===== config.mk =====
export PLATFORM = ihp-sg13g2
export DESIGN_NAME = bs4_shift_seq
export DESIGN_NICKNAME = d
export VERILOG_FILES = /design/src/rtl/bs4_shift_seq.sv
export SDC_FILE = /design/constraint.sdc
export NUM_CORES = 1
export LEC_CHECK = 0
export ABC_AREA = 0
export ABC_CLOCK_PERIOD_IN_PS = 1100
export BUFFER_PORTS_ARGS = -buffer_cell sg13g2_buf_2
export CORE_AREA = 20 20 83 86
export CTS_BUF_LIST = sg13g2_buf_8
export DETAILED_ROUTE_END_ITERATION = 7
export DIE_AREA = 0 0 103 106
export PLACE_DENSITY = 0.43
export SLEW_MARGIN = 10
export SYNTH_ARGS = -nofsm -noshare
export SYNTH_HDL_FRONTEND = slang
export SYNTH_SLANG_ARGS = --single-unit

===== constraint.sdc =====
create_clock -name clk -period 1.1 [get_ports clk]
set_input_delay 0.33 -clock clk [delete_from_list [all_inputs] [get_ports clk]]
set_output_delay 0.33 -clock clk [all_outputs]
set_load 0.02 [all_outputs]

===== src/rtl/bs4_shift_seq.sv =====
// Iterative 4-bit shift/rotate sequencer driving the barrel-shifter 2:1 mux stage one bit per cycle.
// Optional feature: define BS4_ROTATE_EN to honour in_rot; otherwise every request is a logical shift.
module bs4_shift_seq #(
    parameter int WIDTH = 4,
    parameter int AMT_W = 2
) (
    input  logic             clk,
    input  logic             rst,
    input  logic             in_valid,
    output logic             in_ready,
    input  logic [WIDTH-1:0] in_data,
    input  logic [AMT_W-1:0] in_amt,
    input  logic             in_dir,
    input  logic             in_rot,
    output logic             out_valid,
    input  logic             out_ready,
    output logic [WIDTH-1:0] out_data,
    output logic             busy
);

    typedef enum logic [1:0] {
        S_IDLE  = 2'd0,
        S_SHIFT = 2'd1,
        S_DONE  = 2'd2
    } state_t;

    state_t           state_q;
    state_t           state_d;
    logic [WIDTH-1:0] data_r;
    logic [AMT_W-1:0] cnt;
    logic             dir_r;
    logic             rot_r;
    logic             rot_in;
    logic             accept;
    logic             mux_sel;
    logic [WIDTH-1:0] step_y;
    logic [WIDTH-1:0] mux_y;

`ifdef BS4_ROTATE_EN
    assign rot_in = in_rot;
`else
    logic unused_rot;
    assign unused_rot = in_rot;
    assign rot_in     = 1'b0;
`endif

    // One-bit step: the vacated position is filled with zero or, when rotating, the bit shifted out.
    function automatic logic [3:0] step_fn(input logic [3:0] d, input logic dir, input logic rot);
        logic fill;
        if (!dir) begin
            fill    = rot ? d[3] : 1'b0;
            step_fn = {d[2:0], fill};
        end else begin
            fill    = rot ? d[0] : 1'b0;
            step_fn = {fill, d[3:1]};
        end
    endfunction

    assign accept  = in_valid && in_ready;
    assign mux_sel = (state_q == S_SHIFT);
    assign step_y  = step_fn(data_r, dir_r, rot_r);
    assign mux_y   = mux_sel ? step_y : data_r;

    always_comb begin
        state_d   = state_q;
        in_ready  = 1'b0;
        out_valid = 1'b0;
        case (state_q)
            S_IDLE: begin
                in_ready = 1'b1;
                if (in_valid) begin
                    state_d = (in_amt == '0) ? S_DONE : S_SHIFT;
                end
            end
            S_SHIFT: begin
                if (cnt == AMT_W'(1)) begin
                    state_d = S_DONE;
                end
            end
            S_DONE: begin
                out_valid = 1'b1;
                if (out_ready) begin
                    state_d = S_IDLE;
                end
            end
            default: begin
                state_d = S_IDLE;
            end
        endcase
    end

    always_ff @(posedge clk) begin
        if (rst) begin
            state_q <= S_IDLE;
        end else begin
            state_q <= state_d;
        end
    end

    // Working register sits on the mux output; a new operand overrides it only at acceptance.
    always_ff @(posedge clk) begin
        if (rst) begin
            data_r <= '0;
            cnt    <= '0;
            dir_r  <= 1'b0;
            rot_r  <= 1'b0;
        end else if (accept) begin
            data_r <= in_data;
            cnt    <= in_amt;
            dir_r  <= in_dir;
            rot_r  <= rot_in;
        end else begin
            data_r <= mux_y;
            if (mux_sel) begin
                cnt <= cnt - AMT_W'(1);
            end
        end
    end

    assign out_data = data_r;
    assign busy     = (state_q != S_IDLE);

endmodule


* Yosys cells after proc, flatten, opt, wreduce, memory -nomap -nowiden *
Index checks and enable logic that the tools add are counted.

storage, ports and cells
  bits in registers = 9
  bits of input ports = 12
  output and inout bits = 7
  logic and storage cells = 29

operators by class
  add/subtract/negate cells = 1
  eq/ne operators = 6
  mux-type cells = 12
  reductions and logical operators = 6

operators with widths
  operator             count
  $mux 2               6
  $mux 4               3
  $pmux 2 s3           1
  $eq 2x1->1 const B   2
  $logic_not 2->1      2
  $ne 2x2->1 const B   2
  $reduce_bool 2->1    2
  $reduce_and 3->1     1
  $eq 2x2->1 const B   1
  $mux 1               2
  $ne 2x1->1 const B   1
  $sub 2x1->2 const B  1
  $logic_and 1x1->1    1

* Depth between registers and ports, before layout *
Gate-level depths: netlist (run 1).

  depth in word-level cells = 4
  depth in mapped cells = 5
  mapped depth without buffers = 4

* Worst setup path after synthesis (run 1) *
Ideal clock, no wire load.

  kind = register to register
  start point = register state_q[1]
  end point = register state_q[0]
  setup time = 0.138 ns
  arrival = 0.723 ns
  data required time = 0.962 ns
  setup slack = 0.239 ns
  cell stages (with the launch flop) = 6
  path buffers = 1
  period minus slack after synthesis = 0.861 ns
  cell sequence = dfrbpq_1 > buf_8 > nor2_2 > and2_2 > o21ai_1 > a221oi_1

between the ends
  cells in the longest elaborated chain, start to end = 3
  elaborated cells on any way between the ends = 8
  those cells by class = eq/ne: 5; mux: 1; reduce/logical: 2

ends and longest elaborated chain
  what                                                              line  source
  start, declared                                                   27    state_t state_q;
  start signal, assigned                                            96    state_q <= state_d;
  $eq 2x1->1 (tied with other cells)                                68    case (state_q)
  $ne 2x1->1 (no source line) / $ne 2x2->1 (equally long branches)  -
  $reduce_and 3->1 (no source line)                                 -

Parallel ways exist; a longest one is shown, timed or not.
A chain may end at the register's enable or synchronous reset.

* Worst setup path in the final report (run 1) *
  start point = register state_q[0]
  end point = output port busy

between the ends
  cells in the longest elaborated chain, start to end = 1

ends and longest elaborated chain
  what               line  source
  $reduce_bool 2->1  121   assign busy = (state_q != S_IDLE);
  end, declared      18    output logic busy

Every way passes these cells.

==> out/summary.txt, run 1 <==
Setup CP Type -> reg2out
layout cell share with drive strength beyond 1 -> 0.242
# rows -> 16
H-tree depth -> 1
total CTS buffers -> 3
GRT Util Overall -> 0.0285
IO buf count -> 17
FF-to-FF Start -> state_q[1]
Final nets -> 108
DR iter-0 viols -> 29
Die Y -> 106 µm
post-CTS sizing -> 0
Metal3 WL post-DR -> 929 µm
GRT overflow -> 0
most frequent cells in the layout -> 17 x buf_2, 9 x dfrbpq_1, 9 x tiehi
min-delay worst type -> reg2reg
fin. max-slew vios -> 0
total power -> 954 µW
clock sinks -> 9
drt via density -> 5.02
fin util -> 0.334
Hold Slack -> 0.318 ns
ys flop type -> dfrbpq_1
ANT cells -> 0
Startpoint Class -> flop
via count -> 477
Post-Route WL -> 2110 µm
worst path required time -> 0.77 ns
crit end category -> output port
Worst EP arrival -> 0.65 ns
LEAKAGE -> 159 nW
fill cell count -> 268
crit-path max FO -> 7
Tcrit/Tclk final -> 0.893
remaining antenna violation count -> 0
worst clock skew -> 0.00267 ns
fmax -> 1020 MHz
first-pass GRT wire length -> 3240 µm
peak supply drop -> 3.71 mV
CTS Root Cell -> buf_8
Min Clock Period, post-route -> 0.982 ns
DP Area -> 1180 µm²
Avg WL per Cell -> 22.2 µm
launch point of the critical path -> state_q[0]
Max Cap Viol -> 0
Cell Count, Final, Fillers Out -> 95
Final setup viols -> 0
GP Congestion -> 0.493
post-synthesis cell area -> 974 µm²
Final Worst Setup Slack -> 0.118 ns
library cells used by synthesis -> 20
die width -> 103 µm
wl on Metal2 -> 1180 µm
Fin Setup TNS -> 0 ns
Worst-Skew Late Latency -> 0.12 ns
maximum root-to-sink buffer count -> 2
IO Count -> 19
post-DP HPWL -> 1730 µm
Syn-to-layout area delta -> 29.4%
Yosys Warn Count -> 1
Slew headroom -> 0.925
clock-pin slew on the worst setup and hold paths -> 0.03 ns
core box area -> 3770 µm²
Initial Util -> 0.258
max-fanout violation count -> 0
Syn Inst Count -> 64
final instance area -> 1260 µm²
Pre-antenna DRT Iters -> 3
largest net degree at the start of global routing -> 9
initial antenna violation count -> 0
Cells after DPL -> 91
hold buffers post-CTS -> 0
most common cell after layout, fill and taps aside -> buf_2
RSZ-0062 raised after global routing -> no
syn avg cell area -> 15.2 µm²
DIE AREA -> 10900 µm²
Worst Max-Slew Pin Slew -> 0.188 ns
Power Dens Cells -> 756 nW/µm²
sequential fraction of the synthesis area -> 0.453
HP Start -> out_data[3]
TritonCTS clock tree -> built
residual DRC count -> 0
postcts setup bufs -> 0
Tap Cells -> 0
Synth Register Bits -> 9
vias in the first global route -> 508
status -> completed
final hold violation count -> 0
Metal4 Wirelength -> 2 µm
Place WS -> 0.102 ns
cells by family after synthesis:
kind of cell,Yosys count,synth area share
and+or+nand+nor,30,0.274
AOI/OAI and AO/OA,17,0.182
DFF,9,0.453
buffers and inverters,5,0.0466
muxes,2,0.0372
other,1,0.00745
final timing paths:
kind	to	slack, ns	cells past startpoint
min reg2reg	out_data[3]	0.32	2
max	busy	0.12	3
min	out_data[3]	0.32	2
max reg2reg	out_data[0]	0.22	5
synthesized netlist by cell type, types with 2 or more instances:
cell type / n / share of area
a21oi_1: 8 / 0.074
a221oi_1: 4 / 0.060
and3_1: 2 / 0.026
dfrbpq_1: 9 / 0.45
inv_1: 4 / 0.022
mux2_1: 2 / 0.037
nand2_1: 6 / 0.045
nand2b_1: 4 / 0.037
nor2_1: 6 / 0.045
nor2b_1: 3 / 0.028
nor3_1: 4 / 0.037
o21ai_1: 4 / 0.037
cell type report:
cell class / instances / area [µm²] / share of cell area
clock buffers: 3 / 70.8 / 0.0561
multi-input cells: 49 / 481 / 0.381
inverters: 4 / 21.8 / 0.0173
tie cells: 9 / 65.3 / 0.0518
flip-flops and latches: 9 / 441 / 0.350
repair buffers: 20 / 176 / 0.140
clock inverters: 1 / 5.44 / 0.00432
worst max-delay path: stages (launching register included):
cell,delay (ns)
dfrbpq_1,0.23
nor2_2,0.15
inv_1,0.05
buf_2,0.10
registers in the layout, indices dropped and copies added, names as in the netlist:
register  flops
dir_r         1
cnt           2
state_q       2
out_data      4
layer usage:
layer   share of wire  track usage
Metal2           0.56       0.0713
Metal3           0.44       0.0464
Metal4        0.00095            0
Metal5              0            0
where the power goes:
group	internal [mW]	switching (mW)	total, mW
clock	0.203	0.0934	0.297
sequential	0.484	0.0198	0.504
combinational	0.0701	0.0827	0.153
(Power assumes the default switching activity.)
==> run 2, diff against run 1 <==
--- a/config.mk
+++ b/config.mk
@@ -7,7 +7,7 @@
 export LEC_CHECK = 0
 export ABC_AREA = 0
 export ABC_CLOCK_PERIOD_IN_PS = 1100
-export BUFFER_PORTS_ARGS = -buffer_cell sg13g2_buf_2
+export BUFFER_PORTS_ARGS = -buffer_cell sg13g2_buf_4
 export CORE_AREA = 20 20 83 86
 export CTS_BUF_LIST = sg13g2_buf_8
 export DETAILED_ROUTE_END_ITERATION = 7
==> out/summary.txt, run 2 (same netlist as run 1, synthesis figures left out) <==
status -> completed
Worst EP arrival -> 0.67 ns (+0.02 ns)
Fin Setup TNS -> 0 ns (unchanged)
GRT Util Overall -> 0.0270 (-0.00154)
max reg flops -> 4 (unchanged)
worst clock skew -> 0.00105 ns (-0.00162 ns)
via count -> 497 (+4.2%)
Initial Util -> 0.258 (unchanged)
Reg area -> 441 µm² (unchanged)
first-pass GRT wire length -> 3050 µm (-5.8%)
core box area -> 3770 µm² (unchanged)
DP Area -> 1280 µm² (+7.8%)
final hold violation count -> 0 (unchanged)
most common cell after layout, fill and taps aside -> buf_4
Max Cap Viol -> 0 (unchanged)
post-DP HPWL -> 1750 µm (+1.0%)
Startpoint Class -> flop
total CTS buffers -> 3 (unchanged)
clock sinks -> 9 (unchanged)
Pre-antenna DRT Iters -> 6 (+3)
WHS Endpoint -> cnt[1]
register share of total power -> 0.524 (-0.005)
Power Dens Cells -> 712 nW/µm² (-5.9%)
final instance area -> 1360 µm² (+7.6%)
Slew headroom -> 0.928 (+0.00265)
Final nets -> 108 (unchanged)
# rows -> 16 (unchanged)
r2r endpoint -> state_q[0]
Post-Route WL -> 2020 µm (-4.5%)
crit-path max FO -> 7 (unchanged)
ANT cells -> 0 (unchanged)
clock share of power -> 0.299 (-0.012)
hold buffers post-CTS -> 0 (unchanged)
Worst Max-Slew Pin Slew -> 0.182 ns (-0.00664 ns)
reg2reg path depth -> 4 (-1)
H-tree depth -> 1 (unchanged)
Tcrit/Tclk final -> 0.907 (+0.0145)
postcts setup bufs -> 0 (unchanged)
Avg WL per Cell -> 21.2 µm (-4.5%)
LEAKAGE -> 156 nW (-2.0%)
total power -> 966 µW (+1.3%)
Final Worst Setup Slack -> 0.102 ns (-0.0159 ns)
die width -> 103 µm (unchanged)
maximum root-to-sink buffer count -> 2 (unchanged)
fin. max-slew vios -> 0 (unchanged)
Min-Delay Path Depth -> 2 (unchanged)
residual DRC count -> 0 (unchanged)
fmax -> 1000 MHz (-1.6%)
TritonCTS clock tree -> built
DR iter-0 viols -> 19 (-34%)
largest net degree at the start of global routing -> 8 (-1)
Cells after DPL -> 91 (unchanged)
most frequent cells in the layout -> 17 x buf_4, 9 x dfrbpq_1, 9 x tiehi
switching power -> 189 µW (-3.5%)
switch share -> 0.196 (-0.00976)
CTS Root Cell -> buf_8
Min Clock Period, post-route -> 0.998 ns (+0.0159 ns)
Cell Count, Final, Fillers Out -> 95 (unchanged)
post-CTS sizing -> 0 (unchanged)
Worst-Skew Late Latency -> 0.12 ns (about the same)
max-fanout violation count -> 0 (unchanged)
Die Y -> 106 µm (unchanged)
DIE AREA -> 10900 µm² (unchanged)
worst path required time -> 0.77 ns (about the same)
min-delay worst type -> reg2reg
initial antenna violation count -> 0 (unchanged)
HP Start -> cnt[1]
FF-to-FF Start -> state_q[0]
footprint of the multi-input gates -> 484 µm² (+0.75%)
peak supply drop -> 3.53 mV (-4.9%)
Place WS -> 0.172 ns (+0.0702 ns)
crit end category -> output port
Tap Cells -> 0 (unchanged)
clock-pin slew on the worst setup and hold paths -> 0.02 ns (about the same)
IO buf count -> 17 (unchanged)
Syn-to-layout area delta -> 39.3%
IO Count -> 19 (unchanged)
layout cell share with drive strength beyond 1 -> 0.253 (+0.0105)
GP Congestion -> 0.492 (about the same)
Setup CP Type -> reg2out
fill cell count -> 260 (-3.0%)
r2r setup slk -> 0.21 ns (about the same)
internal power -> 777 µW (+2.5%)
RSZ-0062 raised after global routing -> no
drt via density -> 5.23 (+4.2%)
remaining antenna violation count -> 0 (unchanged)
combinational power share -> 0.177 (+0.017)
GRT overflow -> 0 (unchanged)
vias in the first global route -> 514 (+1.2%)
Final setup viols -> 0 (unchanged)
## run 2: cell count changes in the layout (fill, tap and decap cells not counted)
cell	before	now
buf_2	17	0
nor2b_1	3	2
nor2b_2	0	1
buf_4	0	17
## run 2: stage by stage
| stage | hold slack, ns | utilization |
|---|---|---|
| after floorplan | 0.285 | - |
| after global placement | 0.304 | 0.338 |
| after detailed placement | 0.307 | 0.338 |
| after CTS | 0.315 | 0.359 |
| after global routing | 0.338 | 0.360 |
| final | 0.312 | 0.360 |
## run 2: power groups by stage
stage | Clock (mW) | Combinational [mW] | Sequential [mW]
5_1_grt | 0.311 | 0.188 | 0.510
3_3_place_gp | 0 | 0.173 | 0.510
3_5_place_dp | 0 | 0.172 | 0.510
2_1_floorplan | 0 | 0.0953 | 0.511
6_report | 0.289 | 0.171 | 0.506
4_1_cts | 0.301 | 0.173 | 0.507
## run 2: per-layer routing
layer	up-vias	track usage	wire [µm]
Metal5	-	0	0
Metal3	2	0.0454	908
Metal2	208	0.0653	1100
Metal1	287	-	-
Metal4	0	0	7
## run 2: worst max-delay path by stage
stage               start     endpoint  cells after the start
2_1_floorplan  state_q[1]   state_q[0]                      5
3_3_place_gp     in_valid  out_data[0]                      5
3_5_place_dp     in_valid  out_data[0]                      5
4_1_cts        state_q[1]    out_valid                      2
5_1_grt        state_q[1]         busy                      3
6_report       state_q[0]     in_ready                      2
## run 2: layout make-up
class	instances	area share
repair buffers	20	0.198
flip-flops and latches	9	0.325
inverters	4	0.0160
clock inverters	1	0.00401
clock buffers	3	0.0521
tie cells	9	0.0481
multi-input cells	49	0.357
## run 2: critical path: stages, from the launching register on
cell,delay [ns]
dfrbpq_1,0.24
nor2_2,0.16
buf_4,0.15
